The PDK used here is ASAP7 with modified .lib files: the timing, capacitance and power values were changed, while the .lef, .gds and wire RC files are unchanged. All results below are for the modified .lib, and differ from what the original PDK gives.

### src/rtl/seg_reader_pkg.sv
// Shared 7-segment definitions used by the segment decoder and the reader.
package seg_reader_pkg;

  // Segment codes, a..g in bits 6..0, active low.
  localparam logic [6:0] SEG_0     = 7'b0000001;
  localparam logic [6:0] SEG_1     = 7'b1001111;
  localparam logic [6:0] SEG_2     = 7'b0010010;
  localparam logic [6:0] SEG_3     = 7'b0000110;
  localparam logic [6:0] SEG_4     = 7'b1001100;
  localparam logic [6:0] SEG_5     = 7'b0100100;
  localparam logic [6:0] SEG_6     = 7'b0100000;
  localparam logic [6:0] SEG_7     = 7'b0001111;
  localparam logic [6:0] SEG_8     = 7'b0000000;
  localparam logic [6:0] SEG_9     = 7'b0000100;
  localparam logic [6:0] SEG_BLANK = 7'b1111111;

  // Digit values reported for a blank position and for an illegal pattern.
  localparam logic [3:0] DIG_BLANK = 4'hF;
  localparam logic [3:0] DIG_BAD   = 4'hE;

  // What an accepted bus pattern asks the reader to do.
  typedef enum logic [1:0] {
    ACT_NONE,
    ACT_MUX,
    ACT_WRITE
  } act_e;

endpackage

### src/rtl/seg_reader_lookup.sv
// Reverse segment table: 7-bit active-low pattern to BCD digit plus legal flag.
module seg_lookup
  import seg_reader_pkg::*;
(
  input  logic [6:0] pattern,
  output logic [3:0] digit,
  output logic       legal
);

  // Blank is legal and reads as DIG_BLANK; anything unlisted reads as DIG_BAD.
  always_comb begin
    digit = DIG_BAD;
    legal = 1'b0;
    case (pattern)
      SEG_0:     begin digit = 4'd0;      legal = 1'b1; end
      SEG_1:     begin digit = 4'd1;      legal = 1'b1; end
      SEG_2:     begin digit = 4'd2;      legal = 1'b1; end
      SEG_3:     begin digit = 4'd3;      legal = 1'b1; end
      SEG_4:     begin digit = 4'd4;      legal = 1'b1; end
      SEG_5:     begin digit = 4'd5;      legal = 1'b1; end
      SEG_6:     begin digit = 4'd6;      legal = 1'b1; end
      SEG_7:     begin digit = 4'd7;      legal = 1'b1; end
      SEG_8:     begin digit = 4'd8;      legal = 1'b1; end
      SEG_9:     begin digit = 4'd9;      legal = 1'b1; end
      SEG_BLANK: begin digit = DIG_BLANK; legal = 1'b1; end
      default:   ;
    endcase
  end

endmodule

### src/rtl/seg_reader.sv
// Multiplexed active-low 7-segment bus reader with stability filtering.
module seg_reader
  import seg_reader_pkg::*;
#(
  parameter int N_DIGITS      = 4,
  parameter int STABLE_CYCLES = 4
) (
  input  logic                  CLK,
  input  logic                  RST,
  input  logic [N_DIGITS-1:0]   AN,
  input  logic [7:0]            SEG,
  output logic [4*N_DIGITS-1:0] DIGITS,
  output logic [N_DIGITS-1:0]   DP,
  output logic [N_DIGITS-1:0]   ERR,
  output logic                  UPD,
  output logic [2:0]            UPD_IDX,
  output logic                  FRAME,
  output logic                  MUX_ERR
);

  localparam int CNT_W = $clog2(STABLE_CYCLES + 1);
  localparam int SW    = N_DIGITS + 8;
  localparam logic [CNT_W-1:0] CNT_MAX = CNT_W'(STABLE_CYCLES);
  localparam logic [CNT_W-1:0] CNT_PRE = CNT_W'(STABLE_CYCLES - 1);

  logic [SW-1:0]       samp;
  logic [CNT_W-1:0]    cnt;
  logic                accept;
  logic                same;
  logic [N_DIGITS-1:0] seen;
  logic [N_DIGITS-1:0] seen_next;
  logic [N_DIGITS-1:0] an_s;
  logic [7:0]          seg_s;
  logic [N_DIGITS-1:0] sel;
  logic [2:0]          idx;
  int unsigned         lows;
  act_e                act;
  logic [3:0]          lk_digit;
  logic                lk_legal;

  assign an_s  = samp[SW-1:8];
  assign seg_s = samp[7:0];

  seg_lookup u_lookup (
    .pattern (seg_s[7:1]),
    .digit   (lk_digit),
    .legal   (lk_legal)
  );

  // Compare the incoming bus against the last sample.
  always_comb begin
    same = ({AN, SEG} == samp);
  end

  // Sample register, saturating stability counter and one-shot accept strobe.
  // The accept strobe is registered, so on the following edge samp still holds
  // the accepted pattern and the output stage can decode it directly.
  always_ff @(posedge CLK) begin
    if (RST) begin
      samp   <= '1;
      cnt    <= '0;
      accept <= 1'b0;
    end else begin
      samp   <= {AN, SEG};
      accept <= same && (cnt == CNT_PRE);
      if (!same) begin
        cnt <= '0;
      end else if (cnt != CNT_MAX) begin
        cnt <= cnt + 1'b1;
      end
    end
  end

  // Classify the held pattern by how many digit enables are active.
  always_comb begin
    act  = ACT_NONE;
    sel  = '0;
    idx  = '0;
    lows = 0;
    for (int unsigned i = 0; i < N_DIGITS; i++) begin
      if (!an_s[i]) begin
        lows   = lows + 1;
        sel[i] = 1'b1;
        idx    = 3'(i);
      end
    end
    if (lows == 1) begin
      act = ACT_WRITE;
    end else if (lows > 1) begin
      act = ACT_MUX;
    end
    seen_next = seen | sel;
  end

  // Digit registers, strobes and frame tracking, written one edge after accept.
  always_ff @(posedge CLK) begin
    if (RST) begin
      DIGITS  <= '1;
      DP      <= '0;
      ERR     <= '0;
      UPD     <= 1'b0;
      UPD_IDX <= '0;
      FRAME   <= 1'b0;
      MUX_ERR <= 1'b0;
      seen    <= '0;
    end else begin
      UPD     <= 1'b0;
      FRAME   <= 1'b0;
      MUX_ERR <= 1'b0;
      if (accept) begin
        case (act)
          ACT_MUX: MUX_ERR <= 1'b1;
          ACT_WRITE: begin
            for (int unsigned i = 0; i < N_DIGITS; i++) begin
              if (sel[i]) begin
                DIGITS[4*i +: 4] <= lk_digit;
                DP[i]            <= ~seg_s[0];
                ERR[i]           <= ~lk_legal;
              end
            end
            UPD     <= 1'b1;
            UPD_IDX <= idx;
            if (&seen_next) begin
              FRAME <= 1'b1;
              seen  <= '0;
            end else begin
              seen  <= seen_next;
            end
          end
          default: ;
        endcase
      end
    end
  end

endmodule

### config.mk
export PLATFORM = asap7
export DESIGN_NAME = seg_reader
export DESIGN_NICKNAME = d
export VERILOG_FILES = /design/src/rtl/seg_reader_pkg.sv /design/src/rtl/seg_reader_lookup.sv /design/src/rtl/seg_reader.sv
export SDC_FILE = /design/constraint.sdc
export NUM_CORES = 1
export LEC_CHECK = 0
export BC_NLDM_LIB_FILES = /design/modified/asap7sc7p5t_AO_RVT_FF_nldm_211120.lib /design/modified/asap7sc7p5t_INVBUF_RVT_FF_nldm_220122.lib /design/modified/asap7sc7p5t_OA_RVT_FF_nldm_211120.lib /design/modified/asap7sc7p5t_SIMPLE_RVT_FF_nldm_211120.lib /design/modified/asap7sc7p5t_SEQ_RVT_FF_nldm_220123.lib
export BUFFER_PORTS_ARGS = -buffer_cell BUFx2_ASAP7_75t_R
export CORE_AREA = 2.5 2.5 10.9 11.1
export CORNER = BC
export CTS_BUF_LIST = BUFx4_ASAP7_75t_R BUFx8_ASAP7_75t_R
export CTS_CLUSTER_SIZE = 16
export DETAILED_ROUTE_END_ITERATION = 12
export DIE_AREA = 0 0 13.4 13.6
export GPL_TIMING_DRIVEN = 0
export PLACE_DENSITY = 0.78
export SLEW_MARGIN = 5
export SYNTH_ARGS = -nofsm -noshare
export SYNTH_HDL_FRONTEND = slang
export SYNTH_HIERARCHICAL = 1
export SYNTH_MINIMUM_KEEP_SIZE = 0
export SYNTH_SLANG_ARGS = --single-unit
### constraint.sdc
# times in ps, capacitances in fF
create_clock -name CLK -period 321 [get_ports CLK]
set_clock_uncertainty 15 [all_clocks]
set_input_delay 32.1 -clock CLK [delete_from_list [all_inputs] [get_ports CLK]]
set_output_delay 32.1 -clock CLK [all_outputs]
set_load 3 [all_outputs]
### asap7_excerpts/config.mk
# From asap7/config.mk (excerpt)
# The design's config.mk overrides what is set with ?=.
export DONT_USE_CELLS          = *x1p*_ASAP7* *xp*_ASAP7*
export DONT_USE_CELLS          += SDF* ICG*
export IO_PLACER_H             ?= M4
export IO_PLACER_V             ?= M5
export MIN_ROUTING_LAYER       ?= M2
export MIN_CLK_ROUTING_LAYER   ?= M4
export MAX_ROUTING_LAYER       ?= M7
### asap7_excerpts/tech.lef
# From asap7/lef/asap7_tech_1x_201209.lef (excerpt)
LAYER M1
  TYPE ROUTING ;
  DIRECTION VERTICAL ;
  PITCH 0.036 ;
  WIDTH 0.018 ;
END M1
LAYER M2
  TYPE ROUTING ;
  DIRECTION HORIZONTAL ;
  WIDTH 0.018 ;
  PITCH 0.045 0.036 ;
END M2
LAYER M3
  TYPE ROUTING ;
  DIRECTION VERTICAL ;
  PITCH 0.036 ;
  WIDTH 0.018 ;
END M3
LAYER M4
  TYPE ROUTING ;
  DIRECTION HORIZONTAL ;
  PITCH 0.048 ;
  WIDTH 0.024 ;
END M4
LAYER M5
  TYPE ROUTING ;
  DIRECTION VERTICAL ;
  PITCH 0.048 ;
  WIDTH 0.024 ;
END M5
LAYER M6
  TYPE ROUTING ;
  DIRECTION HORIZONTAL ;
  PITCH 0.064 ;
  WIDTH 0.032 ;
END M6
LAYER M7
  TYPE ROUTING ;
  DIRECTION VERTICAL ;
  PITCH 0.064 ;
  WIDTH 0.032 ;
  TYPE ROUTING ;
  DIRECTION VERTICAL ;
END M7
# From asap7/lef/asap7sc7p5t_28_R_1x_220121a.lef (excerpt)
SITE asap7sc7p5t
  CLASS CORE ;
  SIZE 0.054 BY 0.270 ;
END asap7sc7p5t
### asap7_excerpts/setRC.tcl
# From asap7/setRC.tcl (excerpt)
# kohm/um and fF/um, for estimates until the routed wires are extracted.
set_layer_rc -layer M2 -resistance 4.62311E-02 -capacitance 1.84542E-01
set_layer_rc -layer M3 -resistance 3.63251E-02 -capacitance 1.53955E-01
set_layer_rc -layer M4 -resistance 2.03083E-02 -capacitance 1.89434E-01
set_layer_rc -layer M5 -resistance 1.93005E-02 -capacitance 1.71593E-01
set_layer_rc -layer M6 -resistance 1.18619E-02 -capacitance 1.76146E-01
set_layer_rc -layer M7 -resistance 1.25311E-02 -capacitance 1.47030E-01
set_wire_rc -signal -resistance 3.23151E-02 -capacitance 1.73323E-01
set_wire_rc -clock -resistance 5.13971E-02 -capacitance 1.44549E-01
### asap7_excerpts/modified/cells.lib
/* modified .lib: these are not the original PDK's values */
/* Excerpt of the modified library that the flow read. It holds, for a selection of cell families,
   the type with the most instances after synthesis of the first run. Some cells of the worst setup
   path after synthesis of the first run are included. Some of that path's arcs have their delay
   table, with only the index points near the path's slews and loads. The other tables are samples,
   cut to their first index points. All files have the units and conditions of the first. Everything
   else is left out. */
/* /design/modified/asap7sc7p5t_AO_RVT_FF_nldm_211120.lib (modified) */
library (asap7sc7p5t_AO_RVT_FF_nldm_211120) {
  delay_model : table_lookup;
  capacitive_load_unit (1,ff);
  leakage_power_unit : "1pW";
  time_unit : "1ps";
  voltage_unit : "1V";
  input_threshold_pct_fall : 50;
  input_threshold_pct_rise : 50;
  nom_voltage : 0.77;
  output_threshold_pct_fall : 50;
  output_threshold_pct_rise : 50;
  slew_lower_threshold_pct_fall : 10;
  slew_lower_threshold_pct_rise : 10;
  slew_upper_threshold_pct_fall : 90;
  slew_upper_threshold_pct_rise : 90;
  lu_table_template (delay_template_7x7_x1) {
    variable_1 : input_net_transition;
    variable_2 : total_output_net_capacitance;
  }
  cell (AO21x1_ASAP7_75t_R) {
    area : 0.08748;
    leakage_power () {
      value : 208.318;
    }
    pin (Y) {
      direction : output;
      function : "(A1 * A2) + (B)";
      timing () {
        related_pin : "A1";
        timing_sense : positive_unate;
        timing_type : combinational;
        cell_rise (delay_template_7x7_x1) {
          index_1 ("5, 10");
          index_2 ("0.72, 1.44");
          values ( \
            "17.5969, 20.8431", \
            "18.8498, 22.1014" \
          );
        }
      }
    }
    pin (A1) {
      direction : input;
      capacitance : 0.613808;
    }
    pin (A2) {
      direction : input;
      capacitance : 0.627831;
    }
    pin (B) {
      direction : input;
      capacitance : 0.628118;
    }
  }
}
/* /design/modified/asap7sc7p5t_INVBUF_RVT_FF_nldm_220122.lib (modified) */
library (asap7sc7p5t_INVBUF_RVT_FF_nldm_211120) {
  lu_table_template (delay_template_7x7_x1) {
    variable_1 : input_net_transition;
    variable_2 : total_output_net_capacitance;
  }
  cell (BUFx2_ASAP7_75t_R) {
    area : 0.0729;
    leakage_power () {
      value : 106.114;
    }
    pin (Y) {
      direction : output;
      function : "A";
      timing () {
        related_pin : "A";
        timing_sense : positive_unate;
        timing_type : combinational;
        cell_rise (delay_template_7x7_x1) {
          index_1 ("5, 10, 20");
          index_2 ("1.44, 2.88, 5.76");
          values ( \
            "15.9129, 18.7808, 23.8662", \
            "17.825, 20.6856, 25.774", \
            "21.2135, 24.0562, 29.1318" \
          );
        }
      }
    }
    pin (A) {
      direction : input;
      capacitance : 0.455863;
    }
  }
  cell (INVx1_ASAP7_75t_R) {
    area : 0.04374;
    leakage_power () {
      value : 75.6696;
    }
    pin (Y) {
      direction : output;
      function : "!A";
      timing () {
        related_pin : "A";
        timing_sense : negative_unate;
        timing_type : combinational;
        cell_rise (delay_template_7x7_x1) {
          index_1 ("40, 80");
          index_2 ("1.44, 2.88, 5.76, 11.52");
          values ( \
            "21.3868, 29.8026, 42.546, 63.7742", \
            "28.8984, 40.1168, 57.2726, 82.974" \
          );
        }
      }
    }
    pin (A) {
      direction : input;
      capacitance : 0.64953;
    }
  }
}
/* /design/modified/asap7sc7p5t_OA_RVT_FF_nldm_211120.lib (modified) */
library (asap7sc7p5t_OA_RVT_FF_nldm_211120) {
  lu_table_template (delay_template_7x7_x1) {
    variable_1 : input_net_transition;
    variable_2 : total_output_net_capacitance;
  }
  cell (OA211x2_ASAP7_75t_R) {
    area : 0.11664;
    leakage_power () {
      value : 154.917;
    }
    pin (Y) {
      direction : output;
      function : "(A1 * B * C) + (A2 * B * C)";
      timing () {
        related_pin : "A1";
        timing_sense : positive_unate;
        timing_type : combinational;
        cell_rise (delay_template_7x7_x1) {
          index_1 ("5, 10, 20");
          index_2 ("1.44, 2.88");
          values ( \
            "27.1026, 31.1409", \
            "29.0902, 32.9945", \
            "32.9169, 36.916" \
          );
        }
      }
    }
    pin (A1) {
      direction : input;
      capacitance : 0.503284;
    }
    pin (A2) {
      direction : input;
      capacitance : 0.53049;
    }
    pin (B) {
      direction : input;
      capacitance : 0.406426;
    }
    pin (C) {
      direction : input;
      capacitance : 0.415953;
    }
  }
}
/* /design/modified/asap7sc7p5t_SIMPLE_RVT_FF_nldm_211120.lib (modified) */
library (asap7sc7p5t_SIMPLE_RVT_FF_nldm_250407) {
  lu_table_template (delay_template_7x7) {
    variable_1 : input_net_transition;
    variable_2 : total_output_net_capacitance;
  }
  power_lut_template (power_template_7x7) {
    variable_1 : input_transition_time;
    variable_2 : total_output_net_capacitance;
  }
  cell (AND3x1_ASAP7_75t_R) {
    area : 0.08748;
    cell_leakage_power : 90.92;
    leakage_power () {
      value : 90.92;
    }
    pin (Y) {
      direction : output;
      function : "(A * B * C)";
    }
    pin (A) {
      direction : input;
      capacitance : 0.607589;
    }
    pin (B) {
      direction : input;
      capacitance : 0.569576;
    }
    pin (C) {
      direction : input;
      capacitance : 0.600238;
    }
  }
  cell (AND4x2_ASAP7_75t_R) {
    area : 0.11664;
    pin (Y) {
      direction : output;
      function : "(A * B * C * D)";
      timing () {
        related_pin : "A";
        timing_sense : positive_unate;
        timing_type : combinational;
        cell_rise (delay_template_7x7) {
          index_1 ("40, 80");
          index_2 ("1.44, 2.88, 5.76");
          values ( \
            "56.8743, 62.6736, 72.0498", \
            "68.8471, 74.5734, 83.9498" \
          );
        }
      }
    }
    pin (A) {
      direction : input;
      capacitance : 0.610869;
    }
    pin (B) {
      direction : input;
      capacitance : 0.570687;
    }
    pin (C) {
      direction : input;
      capacitance : 0.568571;
    }
    pin (D) {
      direction : input;
      capacitance : 0.585061;
    }
  }
  cell (MAJx2_ASAP7_75t_R) {
    area : 0.13122;
    cell_leakage_power : 215.784;
    leakage_power () {
      value : 215.784;
    }
    pin (Y) {
      direction : output;
      function : "(A * B) + (A * C) + (B * C)";
      timing () {
        related_pin : "A";
        timing_sense : positive_unate;
        timing_type : combinational;
        cell_rise (delay_template_7x7) {
          index_1 ("5, 10");
          index_2 ("1.44, 2.88");
          values ( \
            "20.7648, 23.9774", \
            "22.5695, 25.7771" \
          );
        }
      }
    }
    pin (A) {
      direction : input;
      capacitance : 0.547874;
    }
    pin (B) {
      direction : input;
      capacitance : 1.03808;
    }
    pin (C) {
      direction : input;
      capacitance : 0.89396;
    }
  }
  cell (NAND2x1_ASAP7_75t_R) {
    area : 0.08748;
    cell_leakage_power : 102.962;
    leakage_power () {
      value : 102.962;
    }
    pin (Y) {
      direction : output;
      function : "(!A) + (!B)";
      timing () {
        related_pin : "A";
        timing_sense : negative_unate;
        timing_type : combinational;
        cell_rise (delay_template_7x7) {
          index_1 ("5, 10");
          index_2 ("0.72, 1.44");
          values ( \
            "9.15083, 11.5135", \
            "11.0849, 13.4617" \
          );
        }
      }
      internal_power () {
        related_pin : "B";
        rise_power (power_template_7x7) {
          index_1 ("5, 10, 20");
          index_2 ("0.72, 1.44");
          values ( \
            "0.176115, 0.19255", \
            "0.160627, 0.174886", \
            "0.155152, 0.163682" \
          );
        }
      }
    }
    pin (A) {
      direction : input;
      capacitance : 0.938713;
    }
    pin (B) {
      direction : input;
      capacitance : 0.940078;
    }
  }
  cell (NOR2x1_ASAP7_75t_R) {
    area : 0.08748;
    cell_leakage_power : 99.5442;
    leakage_power () {
      value : 99.5442;
    }
    pin (Y) {
      direction : output;
      function : "(!A * !B)";
      timing () {
        related_pin : "A";
        timing_sense : negative_unate;
        timing_type : combinational;
        cell_rise (delay_template_7x7) {
          index_1 ("5, 10");
          index_2 ("0.72, 1.44, 2.88");
          values ( \
            "10.9831, 14.041, 20.0218", \
            "12.9559, 16.1114, 22.1221" \
          );
        }
      }
    }
    pin (A) {
      direction : input;
      capacitance : 0.773502;
    }
    pin (B) {
      direction : input;
      capacitance : 0.783975;
    }
  }
  cell (OR2x2_ASAP7_75t_R) {
    area : 0.08748;
    cell_leakage_power : 137.771;
    leakage_power () {
      value : 137.771;
    }
    pin (Y) {
      direction : output;
      function : "(A) + (B)";
      timing () {
        related_pin : "A";
        timing_sense : positive_unate;
        timing_type : combinational;
        cell_rise (delay_template_7x7) {
          index_1 ("10, 20, 40, 80");
          index_2 ("1.44, 2.88, 5.76");
          values ( \
            "21.7068, 24.9252, 30.6242", \
            "25.7367, 28.955, 34.6388", \
            "31.5762, 34.8581, 40.6191", \
            "39.3706, 42.8273, 48.6564" \
          );
        }
      }
      internal_power () {
        related_pin : "B";
        rise_power (power_template_7x7) {
          index_1 ("5, 10");
          index_2 ("1.44, 2.88");
          values ( \
            "0.294313, 0.308762", \
            "0.285851, 0.299565" \
          );
        }
      }
    }
    pin (A) {
      direction : input;
      capacitance : 0.505225;
    }
    pin (B) {
      direction : input;
      capacitance : 0.503397;
    }
  }
  cell (TIELOx1_ASAP7_75t_R) {
    area : 0.04374;
    cell_leakage_power : 3.29924;
    leakage_power () {
      value : 3.29924;
    }
    pin (L) {
      direction : output;
      function : "0";
    }
  }
  cell (XOR2x2_ASAP7_75t_R) {
    area : 0.16038;
    cell_leakage_power : 203.459;
    leakage_power () {
      value : 203.459;
    }
    pin (Y) {
      direction : output;
      function : "(A * !B) + (!A * B)";
      timing () {
        related_pin : "A";
        timing_sense : non_unate;
        timing_type : combinational;
        cell_rise (delay_template_7x7) {
          index_1 ("5, 10, 20");
          index_2 ("1.44, 2.88, 5.76");
          values ( \
            "44.1253, 49.0637, 57.4703", \
            "46.9282, 51.8745, 60.2794", \
            "51.8028, 56.7533, 65.1634" \
          );
        }
      }
    }
    pin (A) {
      direction : input;
      capacitance : 0.726953;
    }
    pin (B) {
      direction : input;
      capacitance : 0.78967;
    }
  }
}
/* /design/modified/asap7sc7p5t_SEQ_RVT_FF_nldm_220123.lib (modified) */
library (asap7sc7p5t_SEQ_RVT_FF_nldm_220123) {
  lu_table_template (delay_template_7x7) {
    variable_1 : input_net_transition;
    variable_2 : total_output_net_capacitance;
  }
  power_lut_template (passive_power_template_7x1) {
    variable_1 : input_transition_time;
  }
  cell (DFFHQNx1_ASAP7_75t_R) {
    area : 0.2916;
    leakage_power () {
      value : 363.182;
    }
    pin (QN) {
      direction : output;
      function : "IQN";
      timing () {
        related_pin : "CLK";
        timing_sense : non_unate;
        timing_type : rising_edge;
        cell_fall (delay_template_7x7) {
          index_1 ("5, 10");
          index_2 ("0.72, 1.44, 2.88, 5.76");
          values ( \
            "62.5087, 69.4307, 80.6371, 97.8255", \
            "65.4672, 72.3952, 83.6043, 100.791" \
          );
        }
      }
    }
    pin (CLK) {
      direction : input;
      capacitance : 0.553331;
      internal_power () {
        when : "(!D * !QN)";
        fall_power (passive_power_template_7x1) {
          index_1 ("5, 10, 20");
          values ( \
            "0.569352, 0.564756, 0.560666" \
          );
        }
      }
    }
    pin (D) {
      direction : input;
      capacitance : 0.658631;
    }
    ff (IQN,IQNN) {
      clocked_on : "CLK";
      next_state : "!D";
    }
  }
}
(results with the modified .lib)
## After elaboration in Yosys (flattened, before gate mapping)

Cells that the tools add are included.

| word-level totals | value |
|---|---|
| output and inout bits | 30 |
| bits in registers | 50 |
| logic and storage cells | 82 |
| input bits | 14 |

| cells by class | value |
|---|---|
| $lt $le $gt $ge | 1 |
| reductions and logical operators | 12 |
| multiplexer cells | 19 |
| $add $sub $neg | 4 |
| bitwise operators | 10 |
| equality and inequality tests | 16 |

Operators with widths:

| cell | count |
|---|---|
| $add A32 B1 Y32 const B | 3 |
| $mux W32 | 3 |
| $pmux W4 S11 | 1 |
| $eq A32 B1 Y1 const B | 1 |
| $gt A32 B1 Y1 const B | 1 |
| $eq A7 B7 Y1 const B | 3 |
| $eq A7 B3 Y1 const B | 2 |
| $eq A7 B6 Y1 const B | 2 |
| $eq A12 B12 Y1 | 1 |
| $reduce_and A3 Y1 | 4 |
| $mux W1 | 11 |
| $reduce_or A11 Y1 | 1 |
| $not A1 Y1 | 9 |
| $eq A7 B1 Y1 const B | 1 |
| $eq A7 B4 Y1 const B | 1 |
| $eq A7 B5 Y1 const B | 1 |
| $logic_not A7 Y1 | 1 |
| $mux W3 | 2 |
| $mux W4 | 1 |
| $or A4 B4 Y4 | 1 |
| $reduce_and A4 Y1 | 1 |
| $reduce_or A2 Y1 | 2 |
| $add A3 B1 Y3 const B | 1 |
| $eq A3 B2 Y1 const B | 1 |
| 7 further kinds | 7 |

## Logic depth before layout (Yosys ltp)

Gate-level depths: netlist of the first run.

| depth | value |
|---|---|
| depth in word-level cells | 13 |
| gate-level depth with buffers | 8 |
| depth with buffers taken out | 7 |

## Cells and area by module

Netlist of the first run, hierarchy kept.

By module, submodules not included:

| module | seq. area each (um2) | times used | cells each | area an instance (um2) |
|---|---|---|---|---|
| seg_reader | 14.288 | 1 | 245 | 31.828 |
| seg_lookup | 0.000 | 1 | 44 | 4.184 |

## Worst setup path after synthesis of the first run

Ideal clock, no wire load.

| timing path | value |
|---|---|
| path kind | reg2reg |
| from | register samp[4] |
| to | register DIGITS[7] |
| arrival time | 311.9 ps |
| setup slack | -35.2 ps |
| clock period less this slack | 356.2 ps |
| cell stages (with the launch flop) | 8 |
| required time | 276.7 ps |
| library setup time | 29.3 ps |
| path buffers | 0 |
| path through | DFFHQNx1 INVx1 AND4x2 AND4x1 OR2x2 AO31x2 OR2x2 AO21x1 |

| on the way | value |
|---|---|
| word-level cells in the longest chain between the ends | 2 |
| elaborated cells between the ends (all ways) | 12 |
| classes of those cells | eq/ne (10); mux (1); reduce/logical (1) |

Ends and longest elaborated chain:

| what | line | source |
|---|---|---|
| from (decl) | seg_reader.sv:26 | `logic [SW-1:0] samp;` |
| from (signal assigned) | seg_reader.sv:64 | `samp <= {AN, SEG};` |
| $eq A7 B7 Y1, or another cell as far along | seg_reader_lookup.sv:14 | `case (pattern)` |
| $pmux W4 S11 * | seg_reader_lookup.sv:14 |  |
| net lk_digit[3] | seg_reader.sv:38 | `logic [3:0] lk_digit;` |
| to (signal, indexed assignment) | seg_reader.sv:116 | `DIGITS[4*i +: 4] <= lk_digit;` |
| to (decl) | seg_reader.sv:12 | `output logic [4*N_DIGITS-1:0] DIGITS,` |

Mark *: on every way through the listed nets, which the timed path passes. The rest lies on a longest branch.
A chain may end at the register's enable or synchronous reset.

## Worst setup path after layout of the first run

| timing path | value |
|---|---|
| from | register samp[2] |
| to | register DIGITS[7] |

The elaborated chain is that of the path after synthesis.

## The excerpt's cells in the synthesized netlist of the first run

Cells by type:

| cell type | count | area of all instances (um2) |
|---|---|---|
| INVx1 | 50 | 2.187 |
| DFFHQNx1 | 49 | 14.288 |
| NAND2x1 | 33 | 2.887 |
| OR2x2 | 31 | 2.712 |
| AO21x1 | 18 | 1.575 |
| OA211x2 | 13 | 1.516 |
| BUFx2 | 10 | 0.729 |
| NOR2x1 | 8 | 0.700 |
| XOR2x2 | 7 | 1.123 |
| AND3x1 | 6 | 0.525 |
| AND4x2 | 5 | 0.583 |
| MAJx2 | 1 | 0.131 |
| TIELOx1 | 1 | 0.044 |
| other types (25) | 57 | 7.013 |
| total | 289 | 36.013 |

## Cell delays on the worst setup path before layout of the first run

Ideal clock, no wire load.

| launch | value |
|---|---|
| path kind | reg2reg |
| launch clock arrival | 0.0 ps |

Arc by arc:

| cell type | timing arc | edges | input slew (ps) | load (fF) | cell delay (ps) | arrival at the output (ps) |
|---|---|---|---|---|---|---|
| DFFHQNx1 | CLK to QN | rise to fall | 0.0 | 2.49 | 74.7 | 74.7 |
| INVx1 | A to Y | fall to rise | 44.2 | 3.73 | 34.8 | 109.4 |
| AND4x2 | A to Y | rise to rise | 44.4 | 1.64 | 59.0 | 168.4 |
| AND4x1 | D to Y | rise to rise | 22.9 | 1.67 | 47.4 | 215.8 |
| OR2x2 | A to Y | rise to rise | 29.4 | 0.99 | 27.4 | 243.2 |
| AO31x2 | B to Y | rise to rise | 9.9 | 1.98 | 28.2 | 271.4 |
| OR2x2 | A to Y | rise to rise | 16.2 | 0.61 | 22.3 | 293.8 |
| AO21x1 | A1 to Y | rise to rise | 8.2 | 0.66 | 18.1 | 311.9 |

| at the end point | value |
|---|---|
| arrival time | 311.9 ps |
| required time | 276.7 ps |
| setup slack | -35.2 ps |

(results with the modified .lib)
==> results of run 1 <==
[power by group through the flow]
stage                     Combinational (W)  Sequential [W]  Clock (W)
after detailed placement          0.0000446        0.000189          0
after global placement            0.0000441        0.000189          0
after global routing              0.0000569        0.000182   0.000117
final                             0.0000543        0.000181   0.000109
after floorplan                   0.0000368        0.000189          0
after CTS                         0.0000530        0.000181   0.000110
[per-stage QoR]
| stage | std cells | hold slack [ps] |
|---|---|---|
| global route | 441 | 2.16 |
| floorplan | 289 | 19.8 |
| global placement | 393 | 36.7 |
| CTS | 439 | 2.60 |
| detailed placement | 393 | 36.9 |
| finish | 441 | 3.29 |
[area by class of cell]
type / instances / area, µm² / area share
Sequential cell: 49 / 14.3 / 0.318
Clock buffer: 6 / 0.612 / 0.0136
Clock inverter: 2 / 0.146 / 0.00324
Tie cell: 1 / 0.0437 / 0.000972
Buffer: 16 / 1.37 / 0.0305
Inverter: 52 / 2.36 / 0.0525
Multi-Input combinational cell: 170 / 18.1 / 0.402
Tap cell: 62 / 1.81 / 0.0402
Timing Repair Buffer: 83 / 6.28 / 0.140
[tightest hold or removal path: stages]
cell and delay (ps):
BUFx2 13, BUFx2 16, BUFx2 16, OR2x2 21
[registers in the layout (all words and copies together) (netlist names)]
register	cells
DIGITS	16
DP	4
ERR	4
FRAME	1
MUX_ERR	1
UPD	1
UPD_IDX	2
accept	1
cnt	3
samp	12
seen	4
[cells in the mapped netlist, types with 2 or more instances]
| cell type | instances | area [µm²] |
|---|---|---|
| INVx1 | 50 | 2.19 |
| DFFHQNx1 | 49 | 14.3 |
| NAND2x1 | 33 | 2.89 |
| OR2x2 | 31 | 2.71 |
| AO21x1 | 18 | 1.57 |
| OA211x2 | 13 | 1.52 |
| BUFx2 | 10 | 0.729 |
| NOR2x1 | 8 | 0.700 |
| OR4x1 | 7 | 0.714 |
| XOR2x2 | 7 | 1.12 |
| AND3x1 | 6 | 0.525 |
| AND4x2 | 5 | 0.583 |
| OR3x1 | 5 | 0.437 |
| XNOR2x2 | 5 | 0.802 |
| BUFx3 | 4 | 0.350 |
| OR5x1 | 4 | 0.467 |
| AND2x2 | 3 | 0.262 |
| AND4x1 | 3 | 0.306 |
| BUFx6f | 3 | 0.437 |
| AO22x1 | 2 | 0.262 |
| AO32x1 | 2 | 0.233 |
| AOI21x1 | 2 | 0.233 |
| AOI22x1 | 2 | 0.292 |
| INVx2 | 2 | 0.117 |
| OA21x2 | 2 | 0.204 |
[worst paths after layout]
check	depth (start not counted)	slack [ps]	startpoint	endpoint
max	7	-12	samp[2]$_SDFF_PP1_	DIGITS[7]$_SDFFE_PP1P_
min reg2reg	2	68	DIGITS[11]$_SDFFE_PP1P_	DIGITS[11]$_SDFFE_PP1P_
min	4	3	SEG[7]	samp[7]$_SDFF_PP1_
max reg2reg	7	-12	samp[2]$_SDFF_PP1_	DIGITS[7]$_SDFFE_PP1P_
[logic make-up after synthesis]
logic type | count (synthesis)
simple gates | 110
buf+inv | 69
flops | 49
compound gates | 46
xor+xnor | 13
fa+ha+maj | 1
other cells | 1
[per-layer routing]
layer / global-route usage / vias to the layer above / share of wire
M2: 0.102 / 1308 / 0.42
M7: 0 / - / 0
M6: 0 / 0 / 0
M5: 0.0113 / 0 / 0.025
M4: 0.0213 / 19 / 0.082
M3: 0.0918 / 95 / 0.47
M1: - / 1110 / -
[repair_timing]
item,4_1_cts,5_1_grt
setup buffers,13,3
setup endpoints to repair,20,20
hold buffers,25,0
pin swaps,1,5
endpoints found under the hold margin,17,0
resized for setup,3,2
==> summary.txt, run 1 <==
CTS
  – Clock sinks: 49
  – CTS tree: built
  – CTS Buffer Depth: 2
  – Root buffer selected by CTS: BUFx4
  – CTS H-Tree Depth: 2
  – CTS Buf Count: 5
  – Worst-skew pair later-pin latency: 54 ps
  – Clk pin slew, worst setup/hold paths: 26 ps

STA
  – Final period utilization: 1.04
  – Slew Viols, Final: 0
  – Endpoints failing setup: 8
  – Setup TNS: -70.8 ps
  – Relative slew slack: 0.786
  – F_max: 3000 MHz
  – Min Tclk post-route: 333 ps
  – Setup ws final: -12.0 ps
  – Actual slew at the worst max-slew pin: 68.6 ps
  – Unrepaired setup endpoints after global routing: true
  – Final hold vios: 0

Synth
  – Cells after Synth: 289
  – Yosys warnings: 33
  – Main synth FF type: DFFHQNx1
  – Post-synth cell types: 38
  – Post-synthesis compound-gate area fraction: 0.146
  – Syn avg cell area: 0.125 µm²
  – Adder-Cell Fraction of Synth Area: 0.00364
  – Fraction of registers with async set/reset: 0
  – Syn_nets: 303
  – Main combinational cell family by area after synthesis: simple AND/OR/NAND/NOR gates
  – Xor-xnor portion of the synthesized cell area: 0.0583
  – Synthesis-stage register bit count: 49
  – Post-synthesis sequential area ratio: 0.397
  – Cell area after synthesis: 36.0 µm²
  – Simple-gate share of the synthesized area: 0.288

Placed design
  – Dpl hpwl: 517 µm
  – Pre-CTS WS: -38.4 ps
  – Placed inst area: 41.0 µm²
  – Placer Congestion: 0.512
  – PortBufs: 42

Drt
  – Initial DRC Count: 53
  – Vias/cell: 5.74
  – Vias: 2532
  – DRT antenna net count: 0
  – Final wirelength: 693 µm
  – M3 WL: 328 µm
  – DRC Markers: 0
  – DRT Pass-1 Iters: 3
  – WL M2: 289 µm
  – Wire length on M4: 57 µm
  – Drt wl/cell: 1.57 µm

Worst setup path
  – CP Launch Type: flop
  – Crit-path cells: INVx2, AND4x2, AND4x1, OR2x2, AO31x2, OR2x2, AO21x1
  – Critical-path top delay cell: DFFHQNx1
  – Crit Path Class: reg2reg
  – Worst path bufs/invs: 1
  – Top delay family on crit path: simple AND/OR/NAND/NOR gates
  – Cell repeated most along the worst path: OR2x2
  – CP endpoint kind: flop
  – WP data required: 346 ps
  – Worst EP arrival: 358 ps
  – Critical-path maximum fanout: 4
  – Largest stage delay on the critical path: 86 ps

Cells and area
  – Final Cell Area: 45.0 µm²
  – Area grow syn2layout: 24.9%
  – Most frequent cells in the layout: 77 x BUFx2, 49 x DFFHQNx1, 46 x INVx1
  – Ratio of cells with drive above 1 in the final layout: 0.499
  – ANT cells: 0
  – # fillers: 367
  – Final core utilization: 0.646
  – Layout net count: 392
  – Most common cell after layout, fill and taps aside: BUFx2

Power and ir drop
  – Tot Pwr: 0.000344 W
  – P_int: 0.000240 W
  – Logic pwr share: 0.158
  – Clock Power Share: 0.316
  – Pleak: 52.8 nW
  – Pwr per Cell Area: 7660 nW/µm²
  – Psw: 0.000105 W
  – Switch share: 0.304
  – Seq pwr share: 0.526
  – Worst vdd ir: 0.00207 V

Floorplan
  – Total die area: 182 µm²
  – Die Y-Extent: 13.6 µm
  – Floorplan row count: 31
  – IO Count: 44
  – Die width: 13.4 µm
  – Core box area: 69.6 µm²
  – Starting density of the core: 0.517

Global routing
  – Total grt overflow: 0
  – First-pass GRT wire length: 1120 µm
  – Largest net degree at the start of global routing: 15
  – Global Route Usage Sum: 0.0467
  – Vias in the first global route: 2389

Hold path
  – HP Class: in2reg

Outcome
  – Failing checks: setup timing
  – Outcome: complete, but fails checks

Job
  – Maxcap violations: 0
Note: power is estimated with default switching activity, not from simulation.
==> run 2, diff against run 1 <==
--- a/config.mk
+++ b/config.mk
@@ -5,16 +5,17 @@
 export SDC_FILE = /design/constraint.sdc
 export NUM_CORES = 1
 export LEC_CHECK = 0
+export ABC_AREA = 1
 export BC_NLDM_LIB_FILES = /design/modified/asap7sc7p5t_AO_RVT_FF_nldm_211120.lib /design/modified/asap7sc7p5t_INVBUF_RVT_FF_nldm_220122.lib /design/modified/asap7sc7p5t_OA_RVT_FF_nldm_211120.lib /design/modified/asap7sc7p5t_SIMPLE_RVT_FF_nldm_211120.lib /design/modified/asap7sc7p5t_SEQ_RVT_FF_nldm_220123.lib
 export BUFFER_PORTS_ARGS = -buffer_cell BUFx2_ASAP7_75t_R
-export CORE_AREA = 2.5 2.5 10.9 11.1
+export CORE_AREA = 2.5 2.5 12.4 12.6
 export CORNER = BC
 export CTS_BUF_LIST = BUFx4_ASAP7_75t_R BUFx8_ASAP7_75t_R
 export CTS_CLUSTER_SIZE = 16
 export DETAILED_ROUTE_END_ITERATION = 12
-export DIE_AREA = 0 0 13.4 13.6
+export DIE_AREA = 0 0 14.9 15.1
 export GPL_TIMING_DRIVEN = 0
-export PLACE_DENSITY = 0.78
+export PLACE_DENSITY = 0.68
 export SLEW_MARGIN = 5
 export SYNTH_ARGS = -nofsm -noshare
 export SYNTH_HDL_FRONTEND = slang
(results with the modified .lib)
==> summary.txt, run 2 <==
Drt
  – DRT antenna net count: 0
  – DRC Markers: 0
  – Final wirelength: 780 µm
  – Vias: 2824
  – DRT Pass-1 Iters: 3
  – Drt wl/cell: 1.43 µm
  – Vias/cell: 5.16
  – Initial DRC Count: 17

Synth
  – Cells after Synth: 370
  – Top post-synthesis cells by count: 117 x NAND2x1, 68 x INVx1, 49 x DFFHQNx1, 24 x NAND3x1, 24 x NOR2x1
  – Top-count cell post-synth: NAND2x1
  – Cell area after synthesis: 43.0 µm²
  – Fraction of registers with async set/reset: 0
  – Syn_nets: 384
  – Yosys top cell by area: DFFHQNx1
  – Post-synthesis sequential area ratio: 0.332
  – Main synth FF type: DFFHQNx1
  – Syn avg cell area: 0.116 µm²
  – Synthesis-stage register bit count: 49
  – Synth area leaders: DFFHQNx1 33%, NAND2x1 24%, NAND3x1 8.9%, INVx1 6.9%, NOR2x1 4.9%
  – Post-synth cell types: 26
  – Yosys warnings: 33
  – Share of the synthesized area in the top cell type: 0.332

Global routing
  – Total grt overflow: 0
  – Vias in the first global route: 2787
  – Largest net degree at the start of global routing: 17
  – First-pass GRT wire length: 1270 µm
  – Global Route Usage Sum: 0.0425

Hold path
  – Hold EP: UPD$_SDFF_PP0_
  – Hold_sp: RST
  – HP Class: in2reg
  – Cell depth of the worst hold path: 4

Cells and area
  – Layout net count: 488
  – # fillers: 539
  – Final core utilization: 0.565
  – Largest register FFs: 16
  – Largest register by flop count: DIGITS
  – Most common cell after layout, fill and taps aside: NAND2x1
  – Largest registers: DIGITS: 16 flops, samp: 12 flops
  – ANT cells: 0
  – Area grow syn2layout: 25.4%
  – Final Cell Area: 53.9 µm²
  – Ratio of cells with drive above 1 in the final layout: 0.362
  – Most frequent cells in the layout: 114 x NAND2x1, 84 x BUFx2, 60 x INVx1

Worst setup path
  – Crit Path Class: reg2reg
  – Worst EP arrival: 340 ps
  – Register-to-Register Path Depth: 9
  – R2r setup slk: 1 ps
  – R2r endpoint: DIGITS[3]$_SDFFE_PP1P_
  – Critical-path top delay cell: DFFHQNx1
  – Critical-path maximum fanout: 6
  – CP endpoint kind: flop
  – Largest stage delay on the critical path: 86 ps
  – CP Launch Type: flop
  – Crit-path cells: INVx2, NOR2x2, NAND2x2, NOR2x2, NOR2x1, NAND3x1, OAI21x1, NAND2x1, NAND3x1
  – R2r startpoint: samp[4]$_SDFF_PP1_
  – WP data required: 341 ps

Power and ir drop
  – Pleak: 60.0 nW
  – Pwr per Cell Area: 6810 nW/µm²
  – Worst vdd ir: 0.00267 V

Placed design
  – Placed inst area: 48.1 µm²
  – Placer Congestion: 0.532
  – PortBufs: 41
  – Dpl hpwl: 612 µm

STA
  – Actual slew at the worst max-slew pin: 80.8 ps
  – Final period utilization: 0.997
  – Slew Viols, Final: 0
  – Final hold vios: 0
  – Unrepaired setup endpoints after global routing: true
  – Relative slew slack: 0.747
  – Hold WS: 6.19 ps
  – Endpoints failing setup: 0
  – F_max: 3130 MHz
  – Min Tclk post-route: 320 ps
  – Setup TNS: 0 ps

Floorplan
  – Die Y-Extent: 15.1 µm
  – Total die area: 225 µm²
  – Die width: 14.9 µm
  – IO Count: 44
  – Starting density of the core: 0.450
  – Floorplan row count: 36
  – Core box area: 95.5 µm²

Job
  – Maxcap violations: 0

CTS
  – Clk pin slew, worst setup/hold paths: 29 ps
  – Worst-skew pair later-pin latency: 55 ps
  – Root buffer selected by CTS: BUFx4
  – CTS H-Tree Depth: 2
  – Clock sinks: 49
  – CTS Buffer Depth: 2
  – CTS tree: built
  – CTS Buf Count: 5

Outcome
  – Outcome: complete, no violations
## run 2: cell count changes in the layout (fill, tap and decap cells not counted), sizes merged, moves of 17 or more
cell   change
AO21      -17
INV       +26
NAND2     +93
NAND3     +24
NOR2      +25
OR2       -26
## run 2: cells by family after synthesis
family | after synthesis | share of synthesized area
other | 1 | 0.00102
DFF | 49 | 0.332
AOI/OAI and AO/OA | 22 | 0.0590
buffers and inverters | 93 | 0.117
and+or+nand+nor | 205 | 0.491
## run 2: report_power, final
part / internal, W / switching [W]
Sequential: 0.000179 / 0.00000160
Combinational: 0.0000249 / 0.0000420
Clock: 0.0000320 / 0.0000873
## run 2: timing repair
action	4_1_cts	5_1_grt
hold buffers	37	0
setup buffers	14	5
resized for setup	6	6
endpoints found under the setup margin	20	20
endpoints found under the hold margin	14	0
pin swaps	6	10
## run 2: worst max path at each step
stage,startpoint,endpoint,slack (ps),cells after the start
final,samp[4]$_SDFF_PP1_,DIGITS[3]$_SDFFE_PP1P_,1,9
after global routing,samp[3]$_SDFF_PP1_,DIGITS[3]$_SDFFE_PP1P_,-12,11
after CTS,samp[1]$_SDFF_PP1_,DIGITS[3]$_SDFFE_PP1P_,0.01,9
after detailed placement,samp[6]$_SDFF_PP1_,ERR[0]$_SDFFE_PP0P_,-21,11
after global placement,samp[6]$_SDFF_PP1_,ERR[0]$_SDFFE_PP0P_,-20,11
after floorplan,samp[6]$_SDFF_PP1_,ERR[0]$_SDFFE_PP0P_,1,11
## run 2: worst max-delay path: cells and delay by family, from the launching register on
kind	cells	cell delay, ps
AO/OA/AOI/OAI	1	33
AND/OR/NAND/NOR	7	129
flip-flops	1	86
buffers and inverters	1	33
## run 2: through the flow
stage	instances	setup WS [ps]	total power (W)
after floorplan	370	0.974	0.000234
after global placement	483	-19.6	0.000242
after detailed placement	483	-20.8	0.000242
after CTS	542	0.0109	0.000369
after global routing	547	-12.3	0.000380
final	547	1.00	0.000367
## run 2: area by class of cell
class / instances / area [µm²] / share of cell area
buffer: 15 / 1.43 / 0.0265
tap: 72 / 2.10 / 0.0389
timing repair buffer: 97 / 7.41 / 0.137
clock inverter: 3 / 0.510 / 0.00946
clock buffer: 5 / 0.510 / 0.00946
tie: 1 / 0.0437 / 0.000811
inverter: 78 / 3.70 / 0.0686
multi-input combinational: 227 / 24.0 / 0.444
sequential: 49 / 14.3 / 0.265
## run 2: routing by layer
| metal | vias up | wire length (µm) | global-route usage |
|---|---|---|---|
| M4 | 24 | 40 | 0.0156 |
| M7 | - | 0 | 0 |
| M6 | 0 | 0 | 0 |
| M3 | 67 | 384 | 0.0871 |
| M5 | 0 | 23 | 0.0107 |
| M1 | 1295 | - | - |
| M2 | 1438 | 332 | 0.0915 |
==> run 3, diff against run 2 <==
--- a/config.mk
+++ b/config.mk
@@ -15,6 +15,7 @@
 export DETAILED_ROUTE_END_ITERATION = 12
 export DIE_AREA = 0 0 14.9 15.1
 export GPL_TIMING_DRIVEN = 0
+export HOLD_SLACK_MARGIN = 10.0
 export PLACE_DENSITY = 0.68
 export SLEW_MARGIN = 5
 export SYNTH_ARGS = -nofsm -noshare
(results with the modified .lib)
==> summary.txt, run 3 (synthesized netlist as in run 2, its figures left out) <==
Outcome
  – Outcome: complete, no violations

Placed design
  – PortBufs: 41
  – Dpl hpwl: 612 µm
  – Placed inst area: 48.1 µm²
  – Placer Congestion: 0.532
  – Dpl cells: 483

Worst setup path
  – Critical-path top delay cell: DFFHQNx1
  – Critical-path maximum fanout: 5
  – Worst path bufs/invs: 3
  – Cell repeated most along the worst path: NOR2x2
  – Worst EP arrival: 340 ps
  – Register-to-Register Path Depth: 11
  – Crit Path Class: reg2reg
  – CP endpoint kind: flop
  – R2r setup slk: 0.1 ps
  – Crit-path cells: INVx1, BUFx6f, NAND2x2, NOR2x2, INVx2, NOR2x2, NOR2x2, NAND2x2, OAI21x1, NAND2x1, NAND3x1
  – Top delay family on crit path: simple AND/OR/NAND/NOR gates
  – R2r startpoint: samp[3]$_SDFF_PP1_
  – R2r endpoint: DIGITS[3]$_SDFFE_PP1P_
  – Largest stage delay on the critical path: 83 ps
  – CP Launch Type: flop
  – WP data required: 341 ps

Cells and area
  – ANT cells: 0
  – Most common cell after layout, fill and taps aside: NAND2x1
  – Most frequent cells in the layout: 114 x NAND2x1, 86 x BUFx2, 60 x INVx1
  – Largest registers: DIGITS: 16 flops, samp: 12 flops
  – # fillers: 540
  – Largest register by flop count: DIGITS
  – Largest register FFs: 16
  – Ratio of cells with drive above 1 in the final layout: 0.365
  – Area grow syn2layout: 25.8%
  – Post-route insts no fill: 549
  – Final Cell Area: 54.1 µm²
  – Layout net count: 490

STA
  – Final hold vios: 0
  – F_max: 3120 MHz
  – Relative slew slack: 0.748
  – Unrepaired setup endpoints after global routing: true
  – Min Tclk post-route: 321 ps
  – Endpoints failing setup: 0
  – Actual slew at the worst max-slew pin: 80.6 ps
  – Slew Viols, Final: 0
  – Final period utilization: 1.00

Global routing
  – First-pass GRT wire length: 1270 µm
  – Global Route Usage Sum: 0.0428
  – Largest net degree at the start of global routing: 17
  – Total grt overflow: 0
  – Vias in the first global route: 2787

Drt
  – DRT Pass-1 Iters: 3
  – Final wirelength: 787 µm
  – DRC Markers: 0
  – Initial DRC Count: 19
  – Drt wl/cell: 1.43 µm
  – M3 WL: 387 µm
  – Vias: 2843
  – DRT antenna net count: 0
  – Wire length on M4: 41 µm
  – Vias/cell: 5.18
  – WL M2: 333 µm

Job
  – Maxcap violations: 0

Floorplan
  – IO Count: 44
  – Starting density of the core: 0.450
  – Core box area: 95.5 µm²
  – Die Y-Extent: 15.1 µm
  – Total die area: 225 µm²
  – Floorplan row count: 36
  – Die width: 14.9 µm

CTS
  – Root buffer selected by CTS: BUFx4
  – CTS Buffer Depth: 2
  – CTS Buf Count: 5
  – Clk pin slew, worst setup/hold paths: 29 ps
  – CTS H-Tree Depth: 2
  – CTS tree: built
  – Clock sinks: 49
  – Worst-skew pair later-pin latency: 55 ps

Power and ir drop
  – Tot Pwr: 0.000367 W
  – Worst vdd ir: 0.00258 V
  – Pwr per Cell Area: 6790 nW/µm²
  – Pleak: 60.2 nW

Hold path
  – Hold EP: samp[0]$_SDFF_PP1_
  – HP Class: in2reg
  – Hold_sp: SEG[0]
  – Cell depth of the worst hold path: 6
[run 3: cell types whose count changed in the layout (fill, tap and decap cells not counted)]
cell / previous run / this run
BUFx2: 84 / 86
[run 3: per-stage QoR]
stage               hold slack [ps]  setup WS [ps]  TNS, ps   util
finish                         11.0         0.0961        0  0.566
global route                   11.8          -12.3     -146  0.566
CTS                            10.6         0.0107        0  0.559
detailed placement             33.3          -20.8     -276  0.504
global placement               33.1          -19.6     -239  0.504
floorplan                      14.7          0.974        0      -
[run 3: worst max-delay path by stage]
stage	start	end	slack, ps	cells after the start
2_1_floorplan	samp[6]$_SDFF_PP1_	ERR[0]$_SDFFE_PP0P_	1	11
3_3_place_gp	samp[6]$_SDFF_PP1_	ERR[0]$_SDFFE_PP0P_	-20	11
3_5_place_dp	samp[6]$_SDFF_PP1_	ERR[0]$_SDFFE_PP0P_	-21	11
4_1_cts	samp[1]$_SDFF_PP1_	DIGITS[3]$_SDFFE_PP1P_	0.01	9
5_1_grt	samp[3]$_SDFF_PP1_	DIGITS[3]$_SDFFE_PP1P_	-12	11
6_report	samp[3]$_SDFF_PP1_	DIGITS[3]$_SDFFE_PP1P_	0.1	11
[run 3: per-layer routing]
metal  up-vias  GRT usage  share of wire
M5           0     0.0107          0.029
M1        1299          -              -
M7           -          0              0
M2        1442     0.0920           0.42
M4          24     0.0156          0.052
M6           0          0              0
M3          78     0.0879           0.49
[run 3: repair_timing]
action                                  CTS  global route
resized for setup                         6             6
setup buffers                            14             5
pin swaps                                 6            10
endpoints found under the setup margin   20            20
cloned                                    0             0
endpoints found under the hold margin    28             0
hold buffers                             39             0
[run 3: area by class of cell]
| class | count | area, µm² | area share |
|---|---|---|---|
| inverters | 78 | 3.70 | 0.0685 |
| clock inverters | 3 | 0.510 | 0.00943 |
| clock buffers | 5 | 0.510 | 0.00943 |
| repair buffers | 99 | 7.55 | 0.140 |
| plain buffers | 15 | 1.43 | 0.0264 |
| flip-flops and latches | 49 | 14.3 | 0.264 |
| well taps | 72 | 2.10 | 0.0388 |
| multi-input cells | 227 | 24.0 | 0.443 |
| tie cells | 1 | 0.0437 | 0.000809 |
[run 3: worst register-to-register path: cells and delay by family, from the launching register on]
| family | cells | stage delay (ps) |
|---|---|---|
| flops | 1 | 83 |
| simple gates | 7 | 117 |
| buf+inv | 3 | 57 |
| compound gates | 1 | 29 |
[run 3: where the power goes]
part | internal [W] | leakage (nW) | switching, W | total, W
registers | 0.000179 | 17.1 | 0.00000159 | 0.000181
clock network | 0.0000320 | 0.997 | 0.0000871 | 0.000119
logic | 0.0000250 | 42.0 | 0.0000422 | 0.0000672
total | 0.000236 | 60.2 | 0.000131 | 0.000367
